## config.mk

```make
export PLATFORM = ihp-sg13g2
export DESIGN_NAME = int_to_fp_converter
export DESIGN_NICKNAME = d
export VERILOG_FILES = /design/src/rtl/fpu_pkg.sv /design/src/rtl/fpu_lzc.sv /design/src/rtl/int_to_fp_converter.sv
export SDC_FILE = /design/constraint.sdc
export NUM_CORES = 1
export LEC_CHECK = 0
export ABC_AREA = 1
export BUFFER_PORTS_ARGS = -buffer_cell sg13g2_buf_2
export CAP_MARGIN = 40
export CELL_PAD_IN_SITES_DETAIL_PLACEMENT = 0
export CELL_PAD_IN_SITES_GLOBAL_PLACEMENT = 1
export CORE_ASPECT_RATIO = 0.8
export CORE_UTILIZATION = 48
export CTS_BUF_LIST = sg13g2_buf_8
export DETAILED_ROUTE_END_ITERATION = 10
export MAX_ROUTING_LAYER = Metal4
export PLACE_DENSITY = 0.84
export SYNTH_ARGS = -nofsm -noshare
export SYNTH_HDL_FRONTEND = slang
export SYNTH_SLANG_ARGS = --single-unit
```

## constraint.sdc

```tcl
create_clock -name clk -period 3.6 [get_ports clk]
set_input_delay 0.72 -clock clk [delete_from_list [all_inputs] [get_ports clk]]
set_output_delay 0.72 -clock clk [all_outputs]
set_load 0.02 [all_outputs]
```

## src/rtl/fpu_pkg.sv

```systemverilog
// fpu_pkg
//   Shared floating-point definitions for the integer-to-float converter and
//   the floating-point adder.
//   float_point_num : packed IEEE-754 single-precision word {sign, exp, mant}
//   res_state_e     : status code travelling alongside each result
//   FP_BIAS         : single-precision exponent bias
package fpu_pkg;

  localparam int FP_BIAS = 127;

  typedef struct packed {
    logic        sign;
    logic [7:0]  exp;
    logic [22:0] mant;
  } float_point_num;

  typedef enum logic [1:0] {
    RES_NONE    = 2'b00,
    RES_EXACT   = 2'b01,
    RES_INEXACT = 2'b10,
    RES_ZERO    = 2'b11
  } res_state_e;

endpackage

```

## src/rtl/fpu_lzc.sv

```systemverilog
// fpu_lzc
//   Combinational leading-zero counter, also reused by the adder's normaliser.
//   Ports:
//     value  in   W            word to examine
//     count  out  $clog2(W)+1  number of zeros above the highest set bit;
//                              equals W when value is all zeros
module fpu_lzc #(
  parameter int W = 32,
  localparam int CW = $clog2(W) + 1
) (
  input  logic [W-1:0]  value,
  output logic [CW-1:0] count
);

  // Scan upwards from bit 0 so the highest set bit is the last one to
  // overwrite the count; an all-zero word keeps the default of W.
  always_comb begin
    count = CW'(W);
    for (int i = 0; i < W; i++) begin
      if (value[i]) begin
        count = CW'(W - 1 - i);
      end
    end
  end

endmodule

```

## src/rtl/int_to_fp_converter.sv

```systemverilog
// int_to_fp_converter
//   Pipelined integer to IEEE-754 single-precision converter. Accepts one
//   conversion per cycle with no backpressure; a result appears three cycles
//   after the edge that captured its argument.
//   Ports:
//     clk        in   1                system clock
//     rst        in   1                asynchronous reset, active low
//     arg        in   INT_W            integer to convert
//     arg_vld    in   1                arg is valid this cycle
//     result     out  float_point_num  converted value, held while res_vld=0
//     res_vld    out  1                result/res_state valid this cycle
//     res_state  out  2                none / exact / inexact / zero
//   Pipeline:
//     S1  sign + magnitude
//     S2  leading-zero count and zero flag
//     S3  left-normalise, split mantissa / guard / sticky
//     out round to nearest even and format the result
module int_to_fp_converter
  import fpu_pkg::*;
#(
  parameter int INT_W  = 32,
  parameter bit SIGNED = 1'b1
) (
  input  logic             clk,
  input  logic             rst,
  input  logic [INT_W-1:0] arg,
  input  logic             arg_vld,
  output float_point_num   result,
  output logic             res_vld,
  output logic [1:0]       res_state
);

  localparam int LZW = $clog2(INT_W) + 1;
  localparam logic [7:0] EXP_TOP = 8'(FP_BIAS + INT_W - 1);

  logic             arg_neg;
  logic [INT_W-1:0] arg_abs;

  logic             s1_vld;
  logic             s1_sign;
  logic [INT_W-1:0] s1_mag;

  logic [LZW-1:0]   lzc_cnt;
  logic             s2_vld;
  logic             s2_sign;
  logic             s2_zero;
  logic [INT_W-1:0] s2_mag;
  logic [LZW-1:0]   s2_lzc;

  logic [INT_W-1:0] norm;
  logic [31:0]      norm32;
  logic             s3_vld;
  logic             s3_sign;
  logic             s3_zero;
  logic [7:0]       s3_exp;
  logic [22:0]      s3_mant;
  logic             s3_guard;
  logic             s3_sticky;

  logic             round_up;
  logic [23:0]      mant_sum;

  // Magnitude of the most negative input wraps back to 2^(INT_W-1), which is
  // the correct unsigned magnitude, so no special case is needed.
  assign arg_neg = SIGNED && arg[INT_W-1];
  assign arg_abs = arg_neg ? ((~arg) + INT_W'(1)) : arg;

  // Stage valids are the only pipeline state that needs reset; clearing them
  // discards anything in flight.
  always_ff @(posedge clk or negedge rst) begin
    if (!rst) begin
      s1_vld <= 1'b0;
      s2_vld <= 1'b0;
      s3_vld <= 1'b0;
    end else begin
      s1_vld <= arg_vld;
      s2_vld <= s1_vld;
      s3_vld <= s2_vld;
    end
  end

  // S1 payload: updates freely, bubbles carry whatever arg held.
  always_ff @(posedge clk) begin
    s1_sign <= arg_neg;
    s1_mag  <= arg_abs;
  end

  fpu_lzc #(.W(INT_W)) u_lzc (
    .value (s1_mag),
    .count (lzc_cnt)
  );

  // S2 payload: leading-zero count and zero detect of the magnitude.
  always_ff @(posedge clk) begin
    s2_sign <= s1_sign;
    s2_mag  <= s1_mag;
    s2_lzc  <= lzc_cnt;
    s2_zero <= (s1_mag == '0);
  end

  // Shift the leading one to the top, then left-align into 32 bits so the
  // mantissa, guard and sticky fields sit at fixed positions for any INT_W.
  assign norm   = s2_mag << s2_lzc;
  assign norm32 = 32'(norm) << (32 - INT_W);

  // S3 payload: bit 31 of norm32 is the implicit one and is dropped.
  always_ff @(posedge clk) begin
    s3_sign   <= s2_sign;
    s3_zero   <= s2_zero;
    s3_exp    <= EXP_TOP - 8'(s2_lzc);
    s3_mant   <= norm32[30:8];
    s3_guard  <= norm32[7];
    s3_sticky <= |norm32[6:0];
  end

  // Round to nearest, ties to even. A carry out of the mantissa leaves the
  // low 23 bits at zero and bumps the exponent by one.
  assign round_up = s3_guard & (s3_sticky | s3_mant[0]);
  assign mant_sum = {1'b0, s3_mant} + 24'(round_up);

  // Output register: result only changes on a valid conversion so it holds
  // through idle cycles, while res_state returns to none.
  always_ff @(posedge clk or negedge rst) begin
    if (!rst) begin
      res_vld   <= 1'b0;
      res_state <= RES_NONE;
      result    <= '0;
    end else begin
      res_vld <= s3_vld;
      if (s3_vld) begin
        if (s3_zero) begin
          result    <= '0;
          res_state <= RES_ZERO;
        end else begin
          result.sign <= s3_sign;
          result.exp  <= s3_exp + 8'(mant_sum[23]);
          result.mant <= mant_sum[22:0];
          res_state   <= (s3_guard | s3_sticky) ? RES_INEXACT : RES_EXACT;
        end
      end else begin
        res_state <= RES_NONE;
      end
    end
  end

endmodule

```

# [Yosys cells after proc, flatten, opt, wreduce, memory -nomap -nowiden]
# Index checks and enable logic that the tools add are counted.
[totals] regBits=146 latchBits=0 mem_bits_rw=0 rom_bits=0 input_bits=35 output_inout_bits=35 elab_cells=78 mem_count=0
[op_classes] addsub=4 n_mul=0 div=0 order_cmp=0 n_eq_ne=0 shifts=1 mux=36 n_bitwise=4 n_reduce_logical=7
[op_table] cell="two-way mux 5 bit" n=15
[op_table] cell="adder 32 x 1 -> 32 bit (second input constant)" n=1
[op_table] cell="zero test 32 bit" n=1
[op_table] cell="two-way mux 32 bit" n=1
[op_table] cell="two-way mux 4 bit" n=8
[op_table] cell="NOT 32 bit" n=1
[op_table] cell="<< shifter 32 x 6 -> 31 bit" n=1
[op_table] cell="two-way mux 31 bit" n=1
[op_table] cell="OR reduction 31 bit" n=1
[op_table] cell="adder 23 x 1 -> 24 bit" n=1
[op_table] cell="OR reduction 16 bit" n=1
[op_table] cell="two-way mux 3 bit" n=4
[op_table] cell="two-way mux 2 bit" n=5
[op_table] cell="adder 8 x 1 -> 8 bit" n=1
[op_table] cell="OR reduction 8 bit" n=1
[op_table] cell="subtractor 8 x 6 -> 8 bit (first input constant)" n=1
[op_table] cell="OR reduction 7 bit" n=1
[op_table] cell="two-way mux 6 bit" n=1
[op_table] cell="OR reduction 4 bit" n=1
[op_table] cell="bitwise OR 1 bit" n=2
[op_table] cell="OR reduction 2 bit" n=1
[op_table] cell="bitwise AND 1 bit" n=1
[op_table] cell="two-way mux 1 bit" n=1

# [Logic depth before layout (Yosys ltp)]
# Gate-level depths: netlist of the first run.
[logic_depth] depth_word=31 ltp_mapped=31 ltp_nobuf=31

# [Cells and area by module]
# Synthesis of the first run repeated with hierarchy kept, for this count alone.
[hier_totals] cells_unflattened=882 area_unflattened_um2=13511.6
[by_module_without_submodules] module="int_to_fp_converter" instances=1 cells_each=780 area_each_um2=12608.0 seq_area_each_um2=7103.4
[by_module_without_submodules] module="fpu_lzc" instances=1 cells_each=102 area_each_um2=903.6 seq_area_each_um2=0.0

# [Worst setup path after synthesis of the first run]
# No wires, ideal clock.
[synth_path] path_type="input-to-reg" from="in arg[2]" to="reg s1_mag[30]" setup_ns=0.118 arrival_ns=2.759 required_time_ns=3.482 slack_ns=0.723 stages=23 path_buffers=0 cell_sequence="inv_1 nand4_1 nor2_1 nand2_1 nor2_1 nand2_1 nor3_2 nand2_1 nor3_1 nand2_1 nor2_1 nand2_1 nor3_1 nand2_1 nor2_1 nand2_1 nor3_2 nand3_1 nor3_2 nand3_1 nand2_1 nand2_1 nand2_1"
[synth_between] elab_chain_cells=3
[synth_lines] element="start, declared" line_no="int_to_fp_converter.sv:26" text="input logic [INT_W-1:0] arg,"
[synth_lines] element="NOT 32 bit" line_no="int_to_fp_converter.sv:66" text="assign arg_abs = arg_neg ? ((~arg) + INT_W'(1)) : arg;"
[synth_lines] element="adder 32 x 1 -> 32 bit" line_no="int_to_fp_converter.sv:66"
[synth_lines] element="two-way mux 31 bit" line_no="int_to_fp_converter.sv:66"
[synth_lines] element="net arg_abs[30]" line_no="int_to_fp_converter.sv:37" text="logic [INT_W-1:0] arg_abs;"
[synth_lines] element="end signal, assigned" line_no="int_to_fp_converter.sv:85" text="s1_mag <= arg_abs;"
[synth_lines] element="end, declared" line_no="int_to_fp_converter.sv:41" text="logic [INT_W-1:0] s1_mag;"
# The timed path passes the listed nets, and every way through them passes these cells.
# A chain may end at the register's enable or synchronous reset.

# [Worst setup path in the final report of the first run]
# Ends and elaborated chain as after synthesis.

==> results.json, run 1 <==
{
  "worst_path_max_delay_cell": "sg13g2_nand4_1",
  "irDropWorstVdd_uv": 4302,
  "grt.total_usage": 0.1019,
  "area_delta_synth_final_pct": 20.60,
  "ys.warnings.count": 1,
  "dp.cells": 1060,
  "tapcell.inserted": 0,
  "launching_element_type_of_the_critical_path": "input pin",
  "global_route_wire_length_before_repair_um": 35400,
  "setup.worst_path.class": "in2reg",
  "routed-wl-metal3_um": 9728,
  "dp.final_hpwl_um": 16970,
  "initial_antenna_violation_count": 0,
  "die-height_um": 183.7,
  "post_cts_hold_buffer_count": 0,
  "power-per-cell-area_nw_per_um2": 288.7,
  "violations": "max-fanout violations",
  "worst_path_dominant_cell_family": "simple AND/OR/NAND/NOR gates",
  "std_cell_rows": 38,
  "grt_pass1_vias": 5988,
  "run_status": "complete, but fails checks",
  "grtUsagemetal3": 0.1249,
  "place_congestion": 0.5900,
  "detail_route.drc_violations": 0,
  "grt_util_metal2": 0.1743,
  "layoutNonFillerInstCount": 1124,
  "rsz0062_at_grt": "no",
  "drtPass1Iterations": 4,
  "n_antenna_cell": 0,
  "setup_tns_ns": 0,
  "synth_seq_cells": 145,
  "fp.dieW_um": 220.9,
  "cts_tree": "done",
  "place.port_buffers": 69,
  "cts_root_buf": "sg13g2_buf_8",
  "yosysSeqAreaShare": 0.5352,
  "final-hold-violation-count": 0,
  "cpMostUsedCell": "sg13g2_nand2_1",
  "crit_path_max_incr_delay_ns": 0.18,
  "finalNetCount": 1146,
  "fmax_mhz": 330.8,
  "drt-vias-per-instance": 5.119,
  "drtIter0Drc": 211,
  "worst_skew_pair.late_latency_ns": 0.31,
  "grt_remaining_overflow": 0,
  "timing.critical_path.required_ns": 3.79,
  "netlist_area_um2": 13270,
  "antenna_left": 0,
  "metal4_length_um": 226,
  "effective_utilization_at_floorplan": 0.4987,
  "n_fill_cell": 1453,
  "cts_resized": 0,
  "synth_cells": 871,
  "layer_with_the_highest_usage": "Metal2",
  "fin_util": 0.6014,
  "timing_worst_slew_pin_value_ns": 0.3082,
  "netlist_top_cells_area": "sg13g2_dfrbpq_1 (54%), sg13g2_nand2_1 (8.1%), sg13g2_o21ai_1 (7.5%), sg13g2_inv_1 (4.8%), sg13g2_nor2_1 (3.8%)",
  "setup_viol": 0,
  "drive_gt1_frac": 0.1219,
  "crit_path_max_fanout": 3,
  "floorplan.die_area_um2": 40590,
  "worstPathBufferInverterCount": 2,
  "floorplan.core_area_um2": 26610,
  "timing.slew.headroom": 0.8771,
  "synth_top_area_share": 0.5352,
  "syn_area_per_cell_um2": 15.24,
  "detail_route.wirelength_um": 21530,
  "cp.arrival_ns": 3.22,
  "detail_route.wl_per_cell_um": 19.16,
  "grt_max_degree": 17,
  "yosys.cell_count.top_type": "sg13g2_nand2_1",
  "synth_commonest_cells": "sg13g2_nand2_1 (148), sg13g2_dfrbpq_1 (145), sg13g2_inv_1 (116)",
  "layout_skew_ns": 0.009939,
  "hold_path.class": "reg2reg",
  "slew_viol_final": 0,
  "fanout_violations": 1,
  "global_route.usage.metal4": 0.0003247,
  "final_min_period_over_clock_period": 0.8398,
  "tritoncts.num_buffers": 49,
  "cts_num_sinks": 145,
  "crit_path_end_kind": "flip-flop",
  "cts_setup_buffers": 0,
  "crit_chain": "buf_2, inv_1, nand4_1, nor2_1, nand2_1, nor2_1, nand2_1, nor3_2, nand2_1, nor3_1, nand2_1, nor2_1, nand2_1, nor3_1, nand2_1, nor2_1, nand2_1, nor3_2, nand3_1, nor3_2, nand3_1, nand2_1, nand2_1, nand2_1",
  "dominantRegCellSynth": "sg13g2_dfrbpq_1",
  "netlist-cell-type-count": 28,
  "metal2Wirelength_um": 11580,
  "maxCapViolations": 0,
  "lkg_pwr_nw": 745.2,
  "period_needed_ns": 3.023,
  "yosysTopAreaCell": "sg13g2_dfrbpq_1",
  "clk_transition_reported_paths_ns": 0.02,
  "cts_max_level": 5,
  "ctsLongestPathBuffers": 3,
  "num_vias": 5754,
  "num_io_pins": 70
}
-- worst reg2reg max path: stages, from the launching register on --
cell and delay (ns):
sg13g2_dfrbpq_1 0.20, sg13g2_nand3_1 0.17, sg13g2_nor2_2 0.13, sg13g2_nand4_1 0.26, sg13g2_nor2_2 0.13, sg13g2_nand3_1 0.14
sg13g2_nand2b_2 0.17, sg13g2_nor2_2 0.10, sg13g2_nand4_1 0.22, sg13g2_nor2_2 0.12, sg13g2_nand2b_2 0.09, sg13g2_nor2_2 0.08
sg13g2_nand2_2 0.06, sg13g2_nor2_2 0.07, sg13g2_nand2_2 0.07, sg13g2_nor2_2 0.08, sg13g2_inv_2 0.04, sg13g2_nor2b_2 0.08
sg13g2_nand3_1 0.16, sg13g2_nor3_2 0.14, sg13g2_nand2_2 0.07, sg13g2_o21ai_1 0.09, sg13g2_nand2_1 0.06
-- kinds of logic after synthesis --
logic type             after synthesis  synth area share
buffers and inverters              154           0.06835
flip-flops                         145            0.5352
multiplexers                        20           0.02734
XOR/XNOR                            32           0.03500
other                                1         0.0005468
AND/OR/NAND/NOR                    350            0.2165
AO/OA/AOI/OAI                      169            0.1170
-- registers in the layout, indices dropped and copies added, names as in the netlist --
signal     cells
s2_vld         1
s1_mag        32
s3_mant       23
s3_vld         1
res_state      2
s2_sign        1
s1_sign        1
s1_vld         1
s2_mag        31
s3_zero        1
s3_sticky      1
s3_sign        1
s3_guard       1
res_vld        1
s3_exp         8
s2_lzc         6
result        32
s2_zero        1
-- placed cells by master (no fill, tap or decap), types with 37 or more instances in the layout --
| cell type | Yosys | final |
|---|---|---|
| sg13g2_tiehi | 1 | 107 |
| sg13g2_nand2_1 | 148 | 148 |
| sg13g2_dfrbpq_1 | 145 | 145 |
| sg13g2_buf_8 | 0 | 49 |
| sg13g2_nand3_1 | 37 | 37 |
| sg13g2_buf_1 | 36 | 50 |
| sg13g2_a21oi_1 | 52 | 52 |
| sg13g2_inv_1 | 116 | 131 |
| sg13g2_o21ai_1 | 109 | 109 |
| sg13g2_buf_2 | 0 | 69 |
| sg13g2_nand2b_1 | 39 | 39 |
| sg13g2_nor2_1 | 70 | 70 |
-- through the flow --
step | hold WS (ns) | instance area, µm² | setup slack [ns] | power, mW
final | 0.1909 | 16010 | 0.5768 | 4.621
after floorplan | 0.1836 | 14040 | 0.7231 | 2.922
after global placement | 0.1839 | 14770 | 0.2904 | 3.118
after CTS | 0.1923 | 16010 | 0.5916 | 4.660
after global routing | 0.1930 | 16010 | 0.2805 | 4.832
after detailed placement | 0.1842 | 14770 | 0.2649 | 3.124
-- per-layer routing --
layer / up-vias / share of wire
Metal5: - / 0
Metal4: 0 / 0.010
Metal3: 48 / 0.45
Metal2: 2424 / 0.54
Metal1: 3282 / -
-- path summary, 6_finish.rpt --
path / startpoint / endpoint / slack (ns) / cells after the start
max: arg[2] / s1_mag[30] / 0.58 / 24
min: s2_sign / s3_sign / 0.19 / 0
max reg2reg: s3_guard / result[30] / 0.77 / 22
min reg2reg: s2_sign / s3_sign / 0.19 / 0
max in group asynchronous: rst / s3_vld / 2.25 / 4
min in group asynchronous: rst / result[8] / 0.65 / 1
-- power breakdown --
group | switching, mW | total (mW) | internal [mW]
sequential | 0.0770 | 2.50 | 2.42
combinational | 0.359 | 0.604 | 0.245
clock | 0.509 | 1.52 | 1.01
total | 0.945 | 4.62 | 3.68
-- layout make-up --
| type | count | area, µm² | area share |
|---|---|---|---|
| Multi-Input combinational cell | 571 | 5255 | 0.3283 |
| Sequential cell | 145 | 7103 | 0.4438 |
| Tie cell | 107 | 776.6 | 0.04852 |
| Inverter | 118 | 645.9 | 0.04035 |
| Clock buffer | 49 | 1156 | 0.07221 |
| Clock inverter | 15 | 81.65 | 0.005101 |
| Timing Repair Buffer | 119 | 988.8 | 0.06178 |
Power figures use the tool's default switching activity.
==> run 2: changes to the inputs <==
==> constraint.sdc (replaced) <==
create_clock -name clk -period 2.9 [get_ports clk]
set_input_delay 0.58 -clock clk [delete_from_list [all_inputs] [get_ports clk]]
set_output_delay 0.58 -clock clk [all_outputs]
set_load 0.02 [all_outputs]
==> results.json, run 2 (same netlist as run 1, synthesis figures left out) <==
{
  "crit_path_end_kind": "flip-flop",
  "final-hold-violation-count": 0,
  "finalNetCount": 1202,
  "std_cell_rows": 38,
  "mostFrequentLayoutCell": "sg13g2_nand2_1",
  "fp.dieW_um": 220.9,
  "worst_hold_path.endpoint": "s3_zero",
  "launching_element_type_of_the_critical_path": "flip-flop",
  "cpMostUsedCell": "sg13g2_buf_1",
  "grt_remaining_overflow": 0,
  "detail_route.wirelength_um": 22540,
  "die-height_um": 183.7,
  "post_dp_cell_area_um2": 14870,
  "layout.cells.most_common_list": "sg13g2_nand2_1 (148), sg13g2_dfrbpq_1 (143), sg13g2_inv_1 (131)",
  "violations": "max-fanout violations, negative setup slack",
  "fanout_violations": 1,
  "crit_path_max_fanout": 4,
  "detail_route.wl_per_cell_um": 19.10,
  "cts_tree": "done",
  "grt_max_degree": 17,
  "lkg_pwr_nw": 714.9,
  "r2r_start": "s3_guard",
  "run_status": "complete, but fails checks",
  "period_needed_ns": 2.979,
  "floorplan.die_area_um2": 40590,
  "ff2ff_path_depth": 36,
  "area_delta_synth_final_pct": 23.87,
  "layoutNonFillerInstCount": 1180,
  "fin_hold_ws_ns": 0.1899,
  "post-route-cell-area_um2": 16440,
  "grt_pass1_vias": 6141,
  "cts_max_level": 5,
  "drtPass1Iterations": 4,
  "worst_slack_ns": -0.07907,
  "grt.total_usage": 0.1032,
  "hold_start": "s2_zero",
  "fmax_mhz": 335.7,
  "hold_path.class": "reg2reg",
  "dp.cells": 1074,
  "floorplan.core_area_um2": 26610,
  "power-per-cell-area_nw_per_um2": 351.7,
  "tapcell.inserted": 0,
  "irDropWorstVdd_uv": 6137,
  "final_min_period_over_clock_period": 1.027,
  "clk_transition_reported_paths_ns": 0.02,
  "setup_viol": 1,
  "n_antenna_cell": 0,
  "tritoncts.num_buffers": 49,
  "num_vias": 5989,
  "crit_path_max_incr_delay_ns": 0.19,
  "drt-vias-per-instance": 5.075,
  "cp.arrival_ns": 3.15,
  "setup.worst_path.class": "reg2reg",
  "initial_antenna_violation_count": 0,
  "setup_tns_ns": -0.07907,
  "layout_skew_ns": 0.005010,
  "dp.final_hpwl_um": 17380,
  "register_area_um2": 7107,
  "worst_path_max_delay_cell": "sg13g2_dfrbpq_2",
  "largestRegisters": "result: 32 flops, s1_mag: 32 flops, s2_mag: 31 flops",
  "slew_viol_final": 0,
  "n_fill_cell": 1458,
  "timing_worst_slew_pin_value_ns": 0.3450,
  "effective_utilization_at_floorplan": 0.4987,
  "r2r-end": "result[2]",
  "maxCapViolations": 0,
  "cts_root_buf": "sg13g2_buf_8",
  "drtIter0Drc": 237,
  "drive_gt1_frac": 0.1212,
  "num_io_pins": 70,
  "multi_input_comb_area_um2": 5269,
  "cts_num_sinks": 145,
  "worst_skew_pair.late_latency_ns": 0.30,
  "post_cts_hold_buffer_count": 0,
  "power.total_mw": 5.781,
  "timing.slew.headroom": 0.8624,
  "hold-path-cell-count": 0,
  "detail_route.drc_violations": 0,
  "ctsLongestPathBuffers": 3,
  "timing.critical_path.required_ns": 3.08,
  "antenna_left": 0,
  "ff2ff_setup_slack_ns": -0.08,
  "place.port_buffers": 69,
  "global_route_wire_length_before_repair_um": 36310,
  "place_congestion": 0.5901
}
## run 2: cell types whose count changed in the layout (fill, tap and decap cells not counted)
cell | before | now
sg13g2_buf_1 | 50 | 104
sg13g2_buf_2 | 69 | 70
sg13g2_buf_4 | 0 | 1
sg13g2_dfrbpq_1 | 145 | 143
sg13g2_dfrbpq_2 | 0 | 2
sg13g2_nor3_1 | 13 | 11
sg13g2_nor3_2 | 4 | 6
## run 2: report_power, final
group | internal, mW | switching, mW | total [mW]
Clock | 1.25 | 0.616 | 1.87
Combinational | 0.333 | 0.475 | 0.809
Sequential | 3.01 | 0.0948 | 3.11
## run 2: per-stage QoR
step / util / worst slack, ns
after floorplan: - / 0.1631
after global placement: 0.5588 / -0.01952
after detailed placement: 0.5588 / -0.07330
after CTS: 0.6053 / 0.09154
after global routing: 0.6177 / -0.2758
final: 0.6177 / -0.07907
## run 2: routing by layer
layer / GRT usage / routed length (µm) / vias to the layer above
Metal1: - / - / 3403
Metal2: 0.1770 / 12160 / 2513
Metal3: 0.1263 / 9923 / 73
Metal4: 0 / 453 / 0
Metal5: - / 0 / -
## run 2: critical path, delay by kind of cell (launching register included)
family	cells	cell delay [ns]
buffers and inverters	33	2.28
AOI/OAI and AO/OA	2	0.20
DFF	1	0.19
and+or+nand+nor	1	0.16
## run 2: how the worst max path moves through the flow
stage	start	endpoint	slack, ns	depth (start not counted)
after floorplan	arg[2]	s1_mag[30]	0.16	23
after global placement	arg[2]	s1_mag[30]	-0.02	24
after detailed placement	arg[2]	s1_mag[29]	-0.07	23
after CTS	s3_guard	result[30]	0.09	22
after global routing	s3_guard	result[2]	-0.28	36
final	s3_guard	result[2]	-0.08	36
## run 2: what timing repair did
item,in CTS,in global routing
setup endpoints to repair,0,9
setup buffers,0,42
gates resized for setup,0,5
## run 2: area by class of cell
type                            instances  area share
Inverter                              118     0.03929
Tie cell                              107     0.04724
Timing Repair Buffer                  175     0.08542
Clock inverter                         15    0.004966
Multi-Input combinational cell        571      0.3205
Clock buffer                           49     0.07030
Sequential cell                       145      0.4323
==> run 3: changes to the inputs <==
--- a/config.mk
+++ b/config.mk
@@ -6,7 +6,7 @@
 export NUM_CORES = 1
 export LEC_CHECK = 0
 export ABC_AREA = 1
-export BUFFER_PORTS_ARGS = -buffer_cell sg13g2_buf_2
+export BUFFER_PORTS_ARGS = -buffer_cell sg13g2_buf_1
 export CAP_MARGIN = 40
 export CELL_PAD_IN_SITES_DETAIL_PLACEMENT = 0
 export CELL_PAD_IN_SITES_GLOBAL_PLACEMENT = 1
==> results.json, run 3 (same netlist as run 1, synthesis figures left out) <==
{
  "multi_input_comb_area_um2": 5269,
  "detail_route.drc_violations": 0,
  "drtIter0Drc": 217,
  "slew_viol_final": 0,
  "grt.total_usage": 0.1021,
  "antenna_left": 0,
  "hold_start": "s1_sign",
  "final-hold-violation-count": 0,
  "area_delta_synth_final_pct": 22.94,
  "detail_route.wirelength_um": 22640,
  "ff2ff_setup_slack_ns": -0.04,
  "p_sw_mw": 1.193,
  "drive_gt1_frac": 0.06266,
  "setup_tns_ns": -0.07522,
  "grt_pass1_vias": 6032,
  "clk_transition_reported_paths_ns": 0.02,
  "setup_viol": 2,
  "clock_power_share": 0.326,
  "final_min_period_over_clock_period": 1.014,
  "r2r_start": "s3_guard",
  "timing.slew.headroom": 0.8681,
  "ff2ff_path_depth": 36,
  "hold_path.class": "reg2reg",
  "cpMostUsedCell": "sg13g2_buf_1",
  "dp.cells": 1077,
  "hold-path-cell-count": 0,
  "detail_route.wl_per_cell_um": 19.17,
  "period_needed_ns": 2.942,
  "timing_worst_slew_pin_value_ns": 0.3306,
  "cts_tree": "done",
  "power-per-cell-area_nw_per_um2": 353.3,
  "largestRegisters": "result: 32 flops, s1_mag: 32 flops, s2_mag: 31 flops",
  "ctsLongestPathBuffers": 3,
  "layout.cells.most_common_list": "sg13g2_buf_1 (174), sg13g2_nand2_1 (148), sg13g2_dfrbpq_1 (143)",
  "worst_skew_pair.late_latency_ns": 0.30,
  "floorplan.core_area_um2": 26610,
  "cts_num_sinks": 145,
  "finalNetCount": 1203,
  "global_route_wire_length_before_repair_um": 35510,
  "worst_path_max_delay_cell": "sg13g2_dfrbpq_2",
  "tapcell.inserted": 0,
  "num_io_pins": 70,
  "place.port_buffers": 69,
  "maxCapViolations": 0,
  "tritoncts.num_buffers": 49,
  "drt-vias-per-instance": 5.080,
  "crit_path_end_kind": "flip-flop",
  "n_antenna_cell": 0,
  "launching_element_type_of_the_critical_path": "flip-flop",
  "r2r-end": "result[2]",
  "violations": "max-fanout violations, negative setup slack",
  "cts_max_level": 5,
  "num_vias": 6000,
  "layout_skew_ns": 0.005715,
  "die-height_um": 183.7,
  "place_congestion": 0.5945,
  "cts_root_buf": "sg13g2_buf_8",
  "crit_path_max_incr_delay_ns": 0.19,
  "worst_slack_ns": -0.04194,
  "run_status": "complete, but fails checks",
  "rsz0062_at_grt": "yes",
  "p_seq_frac": 0.539,
  "share_comb_of_total_power": 0.136,
  "n_fill_cell": 1477,
  "fmax_mhz": 339.9,
  "floorplan.die_area_um2": 40590,
  "crit_path_max_fanout": 4,
  "timing.critical_path.required_ns": 3.08,
  "std_cell_rows": 38,
  "post_cts_hold_buffer_count": 0,
  "p_sw_frac": 0.2070,
  "setup.worst_path.class": "reg2reg",
  "cp.arrival_ns": 3.12,
  "irDropWorstVdd_uv": 7234,
  "fanout_violations": 1,
  "effective_utilization_at_floorplan": 0.4987,
  "mostFrequentLayoutCell": "sg13g2_buf_1",
  "worst_hold_path.endpoint": "s2_sign",
  "register_area_um2": 7107,
  "drtPass1Iterations": 4,
  "initial_antenna_violation_count": 0,
  "layoutNonFillerInstCount": 1181,
  "dp.final_hpwl_um": 17500,
  "lkg_pwr_nw": 716.6,
  "grt_max_degree": 17,
  "cellInternalPower_mw": 4.571,
  "fp.dieW_um": 220.9,
  "grt_remaining_overflow": 0
}
-- run 3: critical path: cells and delay by family, from the launching register on --
family,cells,cell delay (ns)
AOI/OAI and AO/OA,2,0.16
buffers and inverters,33,2.30
DFF,1,0.19
and+or+nand+nor,1,0.14
-- run 3: metrics by stage --
stage | util | hold WS, ns | total power [mW] | setup WS [ns] | cell area (µm²)
floorplan | - | 0.1836 | 3.627 | 0.1631 | 14040
global placement | 0.5549 | 0.1842 | 3.850 | -0.01728 | 14770
detailed placement | 0.5549 | 0.1842 | 3.859 | -0.1022 | 14770
CTS | 0.6014 | 0.1920 | 5.755 | 0.1080 | 16000
global route | 0.6131 | 0.1964 | 6.017 | -0.2881 | 16320
finish | 0.6131 | 0.1915 | 5.765 | -0.04194 | 16320
-- run 3: power groups by stage --
| stage | logic [mW] | clock network (mW) | registers (mW) |
|---|---|---|---|
| floorplan | 0.480 | 0 | 3.15 |
| CTS | 0.738 | 1.91 | 3.11 |
| global route | 0.882 | 2.00 | 3.13 |
| global placement | 0.731 | 0 | 3.12 |
| detailed placement | 0.734 | 0 | 3.12 |
| finish | 0.782 | 1.88 | 3.10 |
-- run 3: worst max-delay path by stage --
stage | start | to | slack, ns | depth (start not counted)
after global placement | arg[3] | s1_mag[30] | -0.02 | 24
after floorplan | arg[2] | s1_mag[30] | 0.16 | 23
after global routing | s3_guard | result[1] | -0.29 | 36
after CTS | s3_guard | result[30] | 0.11 | 22
after detailed placement | arg[3] | s1_mag[30] | -0.10 | 24
final | s3_guard | result[2] | -0.04 | 36
-- run 3: layout make-up --
type	instances	area share
tie cells	107	0.04759
flip-flops and latches	145	0.4356
repair buffers	176	0.07851
clock buffers	49	0.07083
inverters	118	0.03959
multi-input cells	571	0.3229
clock inverters	15	0.005004
-- run 3: metal layers --
metal / global-route usage / wire, µm / share of wire / vias up
Metal3: 0.1234 / 10030 / 0.44 / 96
Metal4: 0 / 492 / 0.022 / 0
Metal5: - / 0 / 0 / -
Metal2: 0.1772 / 12110 / 0.54 / 2512
Metal1: - / - / - / 3392
-- run 3: what timing repair did --
action / CTS / global route
setup endpoints to repair: 0 / 8
setup buffers: 0 / 40
gates resized for setup: 0 / 4
